<file path="src/rtl/multi_seq_detector.sv">
// Multi-channel serial pattern detector.
//
// Each of CHANNELS single-bit serial inputs is compared against its own
// run-time-programmable pattern of 1..MAX_LEN bits. Matching may be overlapping
// or non-overlapping per channel. Each channel produces a registered one-cycle
// hit pulse and keeps a saturating match counter.
//
// Ports:
//   clk_i          clock, all state updates on the rising edge
//   rst_i          asynchronous active-high reset, clears all state
//   enable_i       global sample enable; low freezes every channel
//   din_i          serial input bits, bit c feeds channel c
//   cfg_we_i       configuration write strobe
//   cfg_ch_i       channel being configured (out-of-range writes are ignored)
//   cfg_pattern_i  pattern; bit len-1 is the first bit received, bit 0 the last
//   cfg_len_i      pattern length; 0 or > MAX_LEN disables the channel
//   cfg_overlap_i  1 = overlapping matches allowed
//   cnt_clr_i      synchronous clear of all match counters
//   hit_o          registered one-cycle match pulse per channel
//   hit_any_o      registered OR of the hit bits, aligned with hit_o
//   match_cnt_o    counters, channel c at [c*CNT_W +: CNT_W]
module multi_seq_detector #(
  parameter int unsigned CHANNELS = 4,
  parameter int unsigned MAX_LEN  = 8,
  parameter int unsigned CNT_W    = 8,
  localparam int unsigned CH_W    = (CHANNELS > 1) ? $clog2(CHANNELS) : 1,
  localparam int unsigned LEN_W   = $clog2(MAX_LEN + 1)
) (
  input  logic                      clk_i,
  input  logic                      rst_i,
  input  logic                      enable_i,
  input  logic [CHANNELS-1:0]       din_i,
  input  logic                      cfg_we_i,
  input  logic [CH_W-1:0]           cfg_ch_i,
  input  logic [MAX_LEN-1:0]        cfg_pattern_i,
  input  logic [LEN_W-1:0]          cfg_len_i,
  input  logic                      cfg_overlap_i,
  input  logic                      cnt_clr_i,
  output logic [CHANNELS-1:0]       hit_o,
  output logic                      hit_any_o,
  output logic [CHANNELS*CNT_W-1:0] match_cnt_o
);

  logic [CHANNELS-1:0] hit_next;
  logic                hit_any_q;

  for (genvar c = 0; c < CHANNELS; c++) begin : g_ch
    logic [MAX_LEN-1:0] pattern_q, pattern_d;
    logic [LEN_W-1:0]   len_q, len_d;
    logic               overlap_q, overlap_d;
    // The oldest history bit always shifts out before it can be compared,
    // so only MAX_LEN-1 bits are kept.
    logic [MAX_LEN-2:0] hist_q, hist_d;
    logic [LEN_W-1:0]   fill_q, fill_d;
    logic               hit_q, hit_d;
    logic [CNT_W-1:0]   cnt_q, cnt_d;

    logic [MAX_LEN-1:0] cand;
    logic [MAX_LEN-1:0] mask;
    logic [LEN_W:0]     fill_p1;
    logic               sel;
    logic               len_ok;
    logic               filled;
    logic               match;

    assign sel     = cfg_we_i && (cfg_ch_i == CH_W'(c));
    assign cand    = {hist_q, din_i[c]};
    assign len_ok  = (len_q != '0) && (len_q <= LEN_W'(MAX_LEN));
    assign fill_p1 = {1'b0, fill_q} + (LEN_W + 1)'(1);
    // fill >= len-1, i.e. the candidate holds len bits seen since the last clear
    assign filled  = fill_p1 >= {1'b0, len_q};

    always_comb begin
      mask = '0;
      for (int unsigned b = 0; b < MAX_LEN; b++) begin
        mask[b] = (b < 32'(len_q));
      end
    end

    assign match = len_ok && filled && ((cand & mask) == (pattern_q & mask));

    always_comb begin
      pattern_d = pattern_q;
      len_d     = len_q;
      overlap_d = overlap_q;
      hist_d    = hist_q;
      fill_d    = fill_q;
      hit_d     = 1'b0;
      cnt_d     = cnt_q;

      if (sel) begin
        // This cycle's input bit is dropped; matching restarts from scratch.
        pattern_d = cfg_pattern_i;
        len_d     = cfg_len_i;
        overlap_d = cfg_overlap_i;
        hist_d    = '0;
        fill_d    = '0;
      end else if (enable_i) begin
        hist_d = cand[MAX_LEN-2:0];
        hit_d  = match;
        if (match && !overlap_q) begin
          fill_d = '0;
        end else if (fill_q < LEN_W'(MAX_LEN)) begin
          fill_d = fill_p1[LEN_W-1:0];
        end
      end

      if (cnt_clr_i) begin
        cnt_d = '0;
      end else if (hit_d && (cnt_q != '1)) begin
        cnt_d = cnt_q + CNT_W'(1);
      end
    end

    always_ff @(posedge clk_i or posedge rst_i) begin
      if (rst_i) begin
        pattern_q <= '0;
        len_q     <= '0;
        overlap_q <= 1'b0;
        hist_q    <= '0;
        fill_q    <= '0;
        hit_q     <= 1'b0;
        cnt_q     <= '0;
      end else begin
        pattern_q <= pattern_d;
        len_q     <= len_d;
        overlap_q <= overlap_d;
        hist_q    <= hist_d;
        fill_q    <= fill_d;
        hit_q     <= hit_d;
        cnt_q     <= cnt_d;
      end
    end

    assign hit_next[c]                     = hit_d;
    assign hit_o[c]                        = hit_q;
    assign match_cnt_o[c*CNT_W +: CNT_W]   = cnt_q;
  end

  always_ff @(posedge clk_i or posedge rst_i) begin
    if (rst_i) begin
      hit_any_q <= 1'b0;
    end else begin
      hit_any_q <= |hit_next;
    end
  end

  assign hit_any_o = hit_any_q;

endmodule

</file>
<file path="config.mk">
export PLATFORM = ihp-sg13g2
export DESIGN_NAME = multi_seq_detector
export DESIGN_NICKNAME = d
export VERILOG_FILES = /design/src/rtl/multi_seq_detector.sv
export SDC_FILE = /design/constraint.sdc
export NUM_CORES = 1
export LEC_CHECK = 0
export BUFFER_PORTS_ARGS = -buffer_cell sg13g2_buf_2
export CELL_PAD_IN_SITES_DETAIL_PLACEMENT = 1
export CELL_PAD_IN_SITES_GLOBAL_PLACEMENT = 2
export CORE_ASPECT_RATIO = 0.9
export CORE_MARGIN = 22
export CORE_UTILIZATION = 35
export CTS_BUF_LIST = sg13g2_buf_8
export DETAILED_ROUTE_END_ITERATION = 8
export PLACE_DENSITY_LB_ADDON = 0.1
export SYNTH_ARGS = -nofsm -noshare
export SYNTH_HDL_FRONTEND = slang
export SYNTH_SLANG_ARGS = --single-unit
</file>
<file path="constraint.sdc">
create_clock -name clk_i -period 5.6 [get_ports clk_i]
set_input_delay 1.12 -clock clk_i [delete_from_list [all_inputs] [get_ports clk_i]]
set_output_delay 1.12 -clock clk_i [all_outputs]
set_load 0.03 [all_outputs]
</file>
==> results of run 1 <==
-- through the flow --
| stage | utilization, % | setup slack, ns |
|---|---|---|
| CTS | 40.4 | 3.14 |
| detailed placement | 37.1 | 2.82 |
| finish | 40.4 | 3.09 |
| global route | 40.4 | 3.02 |
| floorplan | - | 2.00 |
| global placement | 37.1 | 2.89 |
-- worst max-delay path: cells and delay by family --
kind	cells	cell delay, ns
AOI/OAI and AO/OA	1	0.19
muxes	1	0.18
xor gates and xnor gates	1	0.09
buffers and inverters	2	0.30
and+or+nand+nor	3	0.79
-- power by group --
part,switching [mW],internal (mW)
combinational,0.219,0.180
sequential,0.106,1.47
clock,0.317,0.641
total,0.642,2.29
-- cell type report --
type	instances	share of cell area, %
Clock buffer	49	8.01
Timing Repair Buffer	112	6.39
Multi-Input combinational cell	516	39.0
Inverter	32	1.21
Clock inverter	5	0.189
Sequential cell	133	45.2
-- kinds of logic after synthesis --
logic type	Yosys count
AND/OR/NAND/NOR	288
XOR/XNOR	41
buffers and inverters	87
multiplexers	62
AO/OA/AOI/OAI	125
flip-flops	133
-- worst max path at each step --
stage                   from                   end  slack, ns
CTS                 cfg_we_i  g_ch[0].pattern_q[6]       3.14
detailed placement  cfg_we_i  g_ch[0].pattern_q[6]       2.82
global placement    cfg_we_i  g_ch[0].pattern_q[2]       2.89
global route        cfg_we_i  g_ch[0].pattern_q[6]       3.02
floorplan              rst_i      g_ch[0].cnt_q[0]       2.00
finish              din_i[0]      g_ch[0].cnt_q[2]       3.09
-- layer usage --
metal   share of wire (%)  GRT usage [%]
Metal5                  0              0
Metal4               0.41              0
Metal3                 43           10.4
Metal2                 57           17.1
-- placed cells by master (no fill, tap or decap), types with 5 or more instances in the layout --
cell type  instances
a21oi_1           62
dfrbpq_1         133
a221oi_1           9
buf_8             49
o21ai_1           37
and4_1            13
buf_2             60
nand3_1           22
or3_1              8
mux2_1            62
xnor2_1           20
nand2b_1          13
buf_1             52
nand4_1           12
or2_1              7
nor3_2             6
a21o_1            12
xor2_1            21
nor2b_1           18
and2_1            34
nor3_1            17
nor2_1            64
nand2_1           46
and3_1             8
inv_1             37
nand3b_1           5
nor4_1            11
-- flip-flops by register name, indices dropped and copies added, names as in the netlist --
register,flops
g_ch.cnt_q,32
g_ch.pattern_q,32
g_ch.hist_q,28
g_ch.fill_q,16
g_ch.len_q,16
g_ch.hit_q,4
g_ch.overlap_q,4
hit_any_o,1
==> out/qor.yml, run 1 <==
outcome:
  status: "finished with violations"
  failed_checks: "max-fanout violations"
synth:
  synthMuxAreaShare_pct: 8.78
  synth.area.top_cells: "dfrbpq_1, mux2_1, a21oi_1"
  synth-xor-area-share_pct: 4.65
  synth_ff_type: "dfrbpq_1"
  ys_warn_count: 1
  synthCells: 736
  yosysMostFrequentCell: "dfrbpq_1"
  syn_area_um2: 12800
  ys_types: 33
  synth_common_cells: "dfrbpq_1, nor2_1, a21oi_1, mux2_1, nand2_1"
  synthesis.nets: 760
  synth_compound_area_share_pct: 9.68
  synth.largest_area_cell: "dfrbpq_1"
  synth_comb_area_leader: "simple AND/OR/NAND/NOR gates"
  ys_ff_latch: 133
  yosysTopAreaCellShare_pct: 50.9
  ys_seq_area_share_pct: 50.9
  synth.avg_cell_area_um2: 17.4
  yosys.area_share.simple_pct: 20.9
critical_path:
  required_ns: 5.78
  reg2reg_to: "g_ch[0].cnt_q[2]"
  path_max_fanout: 8
  rr_startpoint: "g_ch[0].len_q[3]"
  crit_arrival_ns: 2.69
  critPathMostFrequentCell: "nand4_1"
  r2r_slack_ns: 3.48
  critPathKind: "input port to flop"
  cp_slowest_cell: "nand4_1"
  r2r_cells: 8
  end_kind: "flop"
  max_stage_delay_ns: 0.50
  crit_path_cell_trace: "buf_2 -> xnor2_1 -> nand4_1 -> a221oi_1 -> nand4_1 -> buf_1 -> nor3_2 -> mux2_1"
  startpoint_type: "input port"
route:
  drt_first_iter_violations: 185
  metal2_length_um: 15600
  routed_wl_um: 27400
  drtPass1Iterations: 4
  ant_nets: 0
  wl_metal3_um: 11700
  vias: 5525
  avgViaCountPerCell: 6.52
  wl_metal4_um: 113
  drc: 0
  wire_per_inst_um: 32.3
cells_and_area:
  nets: 868
  syn2layout_area_growth_pct: 12.6
  register_area_um2: 6520
  final_area_um2: 14400
  drive_gt1_share_pct: 13.9
  n_antenna_cell: 0
  nFillCells: 2422
  multi_input_area_um2: 5630
  post_layout_nonfiller_instances: 847
timing:
  rsz0062_at_grt: "false"
  drv_fanout: 1
  slew_violations: 0
  relSlewSlack_pct: 79.6
  period_needed_ns: 2.51
  final.setup.tns_ns: 0
  period_share_pct: 44.8
  worst_pin_slew_ns: 0.512
  hold_slack_ns: 0.301
  max_freq_mhz: 398
  final.setup_skew_ns: 0.00800
  hold_viol_final: 0
  setup_viol: 0
floorplan:
  core_area_um2: 35700
  fp.dieH_um: 225
  initial_core_util_pct: 35.8
  num_io_pins: 61
  placementRows: 47
  die_x_um: 246
  n_tap_cell: 0
  die_area_um2: 55400
hold_path:
  hold_path_class: "flop to flop"
  worstHoldStart: "g_ch[0].fill_q[3]"
  holdPathEnd: "g_ch[0].fill_q[3]"
  whs_path_depth: 2
grt:
  grt_max_degree: 17
  overflow: 0
  antenna_found_initial: 0
  grt_pass1_wl_um: 43200
  grtUsageTotal_pct: 6.67
  grt_pass1_vias: 6108
placed_design:
  dpl.hpwl_um: 20800
  io_buffers: 60
  gp_congestion: 0.494
  place_area_um2: 13200
  dp_cells: 793
power_and_ir_drop:
  p_per_area_nw_per_um2: 204
  finalPower_mw: 2.94
  leakage_nw: 1350
  irDropWorstVdd_v: 0.00243
clock_tree:
  clk_latency_ns: 0.30
  cts.clk_slew.worst_paths_ns: 0.03
  clk_path_buf_depth: 3
  cts_tree: "built"
  cts_resized: 0
  cts_root_buf: "buf_8"
  h-tree-depth: 5
  cts_buffers: 49
  post-cts-setup-buffer-count: 0
  cts_hold_buf: 0
  clock_sinks: 133
run:
  cap_violations: 0
No activity file was read; power rests on OpenSTA's default activity.
==> run 2, diff against run 1 <==
Settings changed: ABC_AREA set to 1.
Clock period 5.6 ns to 2.25 ns, I/O delays scaled along.
==> out/qor.yml, run 2 <==
grt:
  antenna_found_initial: 0  # unchanged
  overflow: 0  # unchanged
  grt_max_degree: 17  # unchanged
  grt_pass1_wl_um: 42200  # -2.3%
  grt_pass1_vias: 6300  # +3.1%
  grtUsageTotal_pct: 6.64  # -0.034 points
clock_tree:
  cts_tree: "built"
  cts_hold_buf: 0  # unchanged
  clk_path_buf_depth: 3  # unchanged
  h-tree-depth: 5  # unchanged
  cts.clk_slew.worst_paths_ns: 0.02  # about the same
  cts_resized: 0  # unchanged
  post-cts-setup-buffer-count: 0  # unchanged
  cts_root_buf: "buf_8"
  clock_sinks: 133  # unchanged
  cts_buffers: 49  # unchanged
  clk_latency_ns: 0.31  # about the same
timing:
  hold_slack_ns: 0.293  # -0.00836 ns
  setup_ws_ns: 0.678  # -2.41 ns
  final.setup_skew_ns: 0.00696  # -0.00105 ns
  setup_viol: 0  # unchanged
  max_freq_mhz: 636
  slew_violations: 0  # unchanged
  hold_viol_final: 0  # unchanged
  period_share_pct: 69.8
  period_needed_ns: 1.57
  rsz0062_at_grt: "false"
  worst_pin_slew_ns: 0.338  # -0.174 ns
  final.setup.tns_ns: 0  # unchanged
  relSlewSlack_pct: 86.5  # +7.0 points
  drv_fanout: 1  # unchanged
cells_and_area:
  nets: 1006  # +16%
  layout_commonest_cell: "nand2_1"
  drive_gt1_share_pct: 17.3  # +3.3 points
  final_area_um2: 14300  # -0.79%
  syn2layout_area_growth_pct: 14.5
  post-route-util_pct: 40.5  # +0.16 points
  final_cell_mix: "nand2_1, dfrbpq_1, inv_1"
  post_layout_nonfiller_instances: 985  # +16%
  nFillCells: 2513  # +3.8%
  largest_registers: "g_ch.cnt_q: 32 flops, g_ch.pattern_q: 32 flops, g_ch.hist_q: 28 flops"
  n_antenna_cell: 0  # unchanged
route:
  routed_wl_um: 26300  # -4.1%
  drc: 0  # unchanged
  drt_first_iter_violations: 215  # +16%
  avgViaCountPerCell: 5.90  # -9.5%
  drtPass1Iterations: 4  # unchanged
  vias: 5814  # +5.2%
  wire_per_inst_um: 26.7  # -18%
  ant_nets: 0  # unchanged
hold_path:
  hold_path_class: "flop to flop"
floorplan:
  fp.dieH_um: 223  # -0.99%
  n_tap_cell: 0  # unchanged
  placementRows: 47  # unchanged
  die_area_um2: 54300  # -2.0%
  initial_core_util_pct: 35.4  # -0.45 points
  num_io_pins: 61  # unchanged
  die_x_um: 243  # -1.0%
  core_area_um2: 35300  # -1.2%
critical_path:
  end_kind: "flop"
  required_ns: 2.43  # -3.35 ns
  cp_slowest_cell: "dfrbpq_1"
  crit_path_cell_trace: "nand2b_1 -> nor2_1 -> nand2_1 -> nand2_1 -> nand3_1 -> nor2_2 -> nand2_2 -> nor2b_2 -> nand2_2 -> buf_1 -> nor2b_2 -> nor2_1 -> nor2_1"
  max_stage_delay_ns: 0.23  # -0.27 ns
  crit_arrival_ns: 1.76  # -0.93 ns
  critPathMostFrequentCell: "nor2_1"
  path_max_fanout: 6  # -2
  critPathKind: "flop to flop"
  r2r_slack_ns: 0.68  # -2.80 ns
  startpoint_type: "flop"
placed_design:
  dp_cells: 931  # +17%
  io_buffers: 60  # unchanged
  dpl.hpwl_um: 20500  # -1.4%
  place_area_um2: 13100  # -0.86%
  gp_congestion: 0.471  # -4.8%
  post-place-ws_ns: 0.335  # -2.49 ns
synth:
  yosysTopAreaCellShare_pct: 52.1  # +1.3 points
  synth_common_cells: "nand2_1, dfrbpq_1, inv_1"
  synth.avg_cell_area_um2: 14.7  # -15%
  ys_types: 25  # -24%
  ys_seq_area_share_pct: 52.1  # +1.3 points
  syn_area_um2: 12500  # -2.4%
  synthCells: 849  # +15%
  synth.area.top_cells: "dfrbpq_1, nand2_1, o21ai_1"
  synthesis.nets: 873  # +15%
  ys_warn_count: 1  # unchanged
  synth_ff_type: "dfrbpq_1"
  synth.largest_area_cell: "dfrbpq_1"
  yosysMostFrequentCell: "nand2_1"
  ys_ff_latch: 133  # unchanged
outcome:
  status: "finished with violations"
  failed_checks: "max-fanout violations"
power_and_ir_drop:
  p_per_area_nw_per_um2: 504  # +150%
  finalPower_mw: 7.22  # +150%
  leakage_nw: 1300  # -3.8%
  irDropWorstVdd_v: 0.0109  # +350%
run:
  cap_violations: 0  # unchanged
[run 2: cell count changes after synthesis, sizes merged, moves of 12 or more]
cell,before,now
a21oi,63,51
a21o,12,0
o21ai,37,103
nor4,12,0
nand2,46,189
and2,34,2
and4,13,0
mux2,62,0
buf,55,24
inv,32,121
nor2,64,110
nand3,22,38
[run 2: path summary, 6_finish.rpt]
| kind | from | to | cells past startpoint |
|---|---|---|---|
| worst max-delay path | g_ch[1].len_q[1] | g_ch[1].cnt_q[1] | 13 |
| worst min-delay path | g_ch[0].overlap_q | g_ch[0].overlap_q | 2 |
| worst max register to register | g_ch[1].len_q[1] | g_ch[1].cnt_q[1] | 13 |
| worst min register to register | g_ch[0].overlap_q | g_ch[0].overlap_q | 2 |
| max in group asynchronous | rst_i | g_ch[1].len_q[1] | 5 |
| min in group asynchronous | rst_i | g_ch[2].cnt_q[1] | 2 |
[run 2: routing by layer]
layer / GRT usage, % / routed length (um)
Metal3: 10.6 / 11600
Metal5: 0 / 0
Metal2: 16.5 / 14400
Metal4: 0 / 271
[run 2: cell type report]
class / instances / area [um2] / share of cell area [%]
repair buffers: 107 / 893 / 6.24
clock buffers: 49 / 1160 / 8.08
inverters: 121 / 708 / 4.94
clock inverters: 5 / 27.2 / 0.190
flip-flops and latches: 133 / 6520 / 45.5
multi-input cells: 570 / 5010 / 35.0
[run 2: kinds of logic (layout without fill, tap and decap cells)]
kind of cell,after synthesis,count (layout),synth area share (%)
xor gates and xnor gates,38,38,4.41
DFF,133,133,52.1
AOI/OAI and AO/OA,157,157,11.5
and+or+nand+nor,375,375,24.2
buffers and inverters,146,282,7.74
[run 2: power by group]
part           internal (mW)  total, mW  switching (mW)
registers               3.65       3.87           0.222
clock network           1.60       2.40           0.800
logic                  0.393      0.951           0.558
total                   5.63       7.22            1.58
[run 2: worst max-delay path: cells and delay by family (launching register included)]
family	cells	cell delay, ns
AND/OR/NAND/NOR	12	1.08
buffers and inverters	1	0.14
flip-flops	1	0.23
==> run 3, diff against run 2 <==
Clock period 2.25 ns to 1.4 ns, I/O delays scaled along.
==> out/qor.yml, run 3 (synthesis results as in run 2) <==
outcome:
  status: "finished with violations"
  failed_checks: "max-fanout violations"
power_and_ir_drop:
  combPwrFrac_pct: 15.4  # +2.2 points
  irDropWorstVdd_v: 0.0119  # +8.8%
  p_int_mw: 9.23  # +64%
  leakage_nw: 1220  # -5.7%
  clkPwrFrac_pct: 32.3  # -0.9 points
  swShare_pct: 22.0  # +0.078 points
  p_seq_share_pct: 52.3  # -1.3 points
  p_switching_mw: 2.60  # +65%
  p_per_area_nw_per_um2: 766  # +52%
critical_path:
  cp_top_family: "simple AND/OR/NAND/NOR gates"
  cp_slowest_cell: "dfrbpq_2"
  critPathMostFrequentCell: "nand2_2"
  cp.depth: 13  # unchanged
  r2r_slack_ns: 0.02  # -0.66 ns
  crit_buf_inv: 2  # +1
  r2r_cells: 13  # unchanged
  startpoint_type: "flop"
  rr_startpoint: "g_ch[3].len_q[3]"
  crit_arrival_ns: 1.55  # -0.21 ns
  reg2reg_to: "g_ch[3].cnt_q[1]"
  path_max_fanout: 6  # unchanged
  crit_path_cell_trace: "nor2_2 -> inv_2 -> o21ai_1 -> and2_1 -> nand2_2 -> a21oi_2 -> nand2_2 -> nor2b_2 -> nand2_2 -> buf_1 -> nor2b_1 -> nor2_1 -> nor2_1"
  end_kind: "flop"
  max_stage_delay_ns: 0.21  # -0.02 ns
  required_ns: 1.57  # -0.86 ns
  critPathKind: "flop to flop"
clock_tree:
  cts.clk_slew.worst_paths_ns: 0.02  # about the same
  cts_root_buf: "buf_8"
  clock_sinks: 133  # unchanged
  h-tree-depth: 5  # unchanged
  clk_latency_ns: 0.30  # about the same
  cts_buffers: 49  # unchanged
  cts_tree: "built"
  clk_path_buf_depth: 3  # unchanged
floorplan:
  placementRows: 47  # unchanged
  die_area_um2: 54300  # unchanged
  core_area_um2: 35300  # unchanged
  initial_core_util_pct: 35.4  # unchanged
  n_tap_cell: 0  # unchanged
  fp.dieH_um: 223  # unchanged
  die_x_um: 243  # unchanged
  num_io_pins: 61  # unchanged
cells_and_area:
  drive_gt1_share_pct: 26.0  # +8.7 points
  nFillCells: 2544  # +1.2%
  final_cell_mix: "nand2_1, buf_1, dfrbpq_1"
  syn2layout_area_growth_pct: 23.7
  post-route-util_pct: 43.8  # +3.2 points
  post_layout_nonfiller_instances: 1082  # +9.8%
  nets: 1103  # +9.6%
  largest_registers: "g_ch.cnt_q: 32 flops, g_ch.pattern_q: 32 flops, g_ch.hist_q: 28 flops"
  n_antenna_cell: 0  # unchanged
  layout_commonest_cell: "nand2_1"
  final_area_um2: 15400  # +8.0%
timing:
  hold_slack_ns: 0.137  # -0.156 ns
  setup_viol: 0  # unchanged
  period_needed_ns: 1.38  # -0.190 ns
  rsz0062_at_grt: "true"
  hold_viol_final: 0  # unchanged
  final.setup_skew_ns: 0.00578  # -0.00118 ns
  slew_violations: 0  # unchanged
  period_share_pct: 98.7  # +29 points
  max_freq_mhz: 724  # +14%
  drv_fanout: 1  # unchanged
  relSlewSlack_pct: 90.2  # +3.7 points
  worst_pin_slew_ns: 0.245  # -0.0927 ns
  final.setup.tns_ns: 0  # unchanged
placed_design:
  gp_congestion: 0.480  # +2.0%
  dp_cells: 986  # +5.9%
  io_buffers: 60  # unchanged
  place_area_um2: 13600  # +3.6%
  dpl.hpwl_um: 21400  # +4.4%
route:
  drt_first_iter_violations: 197  # -8.4%
  drtPass1Iterations: 4  # unchanged
  avgViaCountPerCell: 5.53  # -6.3%
  wire_per_inst_um: 25.9  # -3.1%
  routed_wl_um: 28000  # +6.5%
  drc: 0  # unchanged
  vias: 5983  # +2.9%
  ant_nets: 0  # unchanged
hold_path:
  whs_path_depth: 2  # unchanged
  hold_path_class: "input port to flop"
  holdPathEnd: "g_ch[1].cnt_q[7]"
  worstHoldStart: "cnt_clr_i"
grt:
  grt_pass1_wl_um: 43600  # +3.2%
  overflow: 0  # unchanged
  antenna_found_initial: 0  # unchanged
  grtUsageTotal_pct: 6.84  # +0.20 points
  grt_pass1_vias: 6503  # +3.2%
  grt_max_degree: 17  # unchanged
run:
  cap_violations: 0  # unchanged
run 3: changes by cell type in the layout (fill, tap and decap cells not counted), moves of 4 or more:
cell	previous run	this run
buf_1	43	113
nor2_1	99	83
nor2_2	11	27
buf_8	49	56
inv_1	114	102
nand2_1	162	134
dfrbpq_1	133	110
inv_4	0	4
inv_2	11	19
buf_2	64	81
dfrbpq_2	0	23
nand2_2	27	55
run 3: area by class of cell:
class                      count  area (um2)  share of cell area [%]
clock buffer                  49        1160                    7.48
clock inverter                 5        27.2                   0.176
inverter                     121         744                    4.82
multi-input combinational    570        5200                    33.7
timing repair buffer         204        1760                    11.4
sequential                   133        6560                    42.4
run 3: what timing repair did:
action                                  4_1_cts  5_1_grt
gates resized for setup                       7       93
endpoints found under the setup margin       16       40
hold buffers                                  0        0
setup buffers                                10       32
pin swaps                                     6       46
run 3: through the flow:
step           worst slack [ns]  power [mW]
5_1_grt                  -0.133        12.4
6_report                 0.0181        11.8
3_3_place_gp            -0.0106        7.82
4_1_cts                -0.00290        11.8
2_1_floorplan            0.0683        7.40
3_5_place_dp            -0.0536        7.89
run 3: worst max path at each step:
stage,to,from,slack [ns]
final,g_ch[3].cnt_q[1],g_ch[3].len_q[3],0.02
after global routing,g_ch[2].cnt_q[1],g_ch[2].len_q[1],-0.13
after CTS,g_ch[3].cnt_q[1],g_ch[3].fill_q[0],-0.003
after detailed placement,g_ch[2].cnt_q[0],din_i[2],-0.05
after global placement,g_ch[2].cnt_q[0],din_i[2],-0.01
after floorplan,g_ch[3].cnt_q[3],g_ch[3].cnt_q[0],0.07
run 3: power groups by stage:
stage / Sequential (mW) / Combinational (mW) / Clock, mW
3_3_place_gp: 6.21 / 1.61 / 0
3_5_place_dp: 6.22 / 1.67 / 0
5_1_grt: 6.25 / 2.07 / 4.08
2_1_floorplan: 6.13 / 1.26 / 0
6_report: 6.19 / 1.82 / 3.82
4_1_cts: 6.18 / 1.69 / 3.88
run 3: worst reg2reg max path: cells and delay by family, from the launching register on:
family	cells	stage delay, ns
compound gates	2	0.18
buf+inv	2	0.14
flops	1	0.21
simple gates	9	0.73
run 3: metal layers:
layer | vias to the layer above | track usage (%) | wire [um] | share of wire (%)
Metal1 | 3249 | - | - | -
Metal2 | 2692 | 16.6 | 15500 | 55
Metal3 | 42 | 11.2 | 12100 | 43
Metal4 | 0 | 0.0712 | 370 | 1.3
Metal5 | - | 0 | 0 | 0
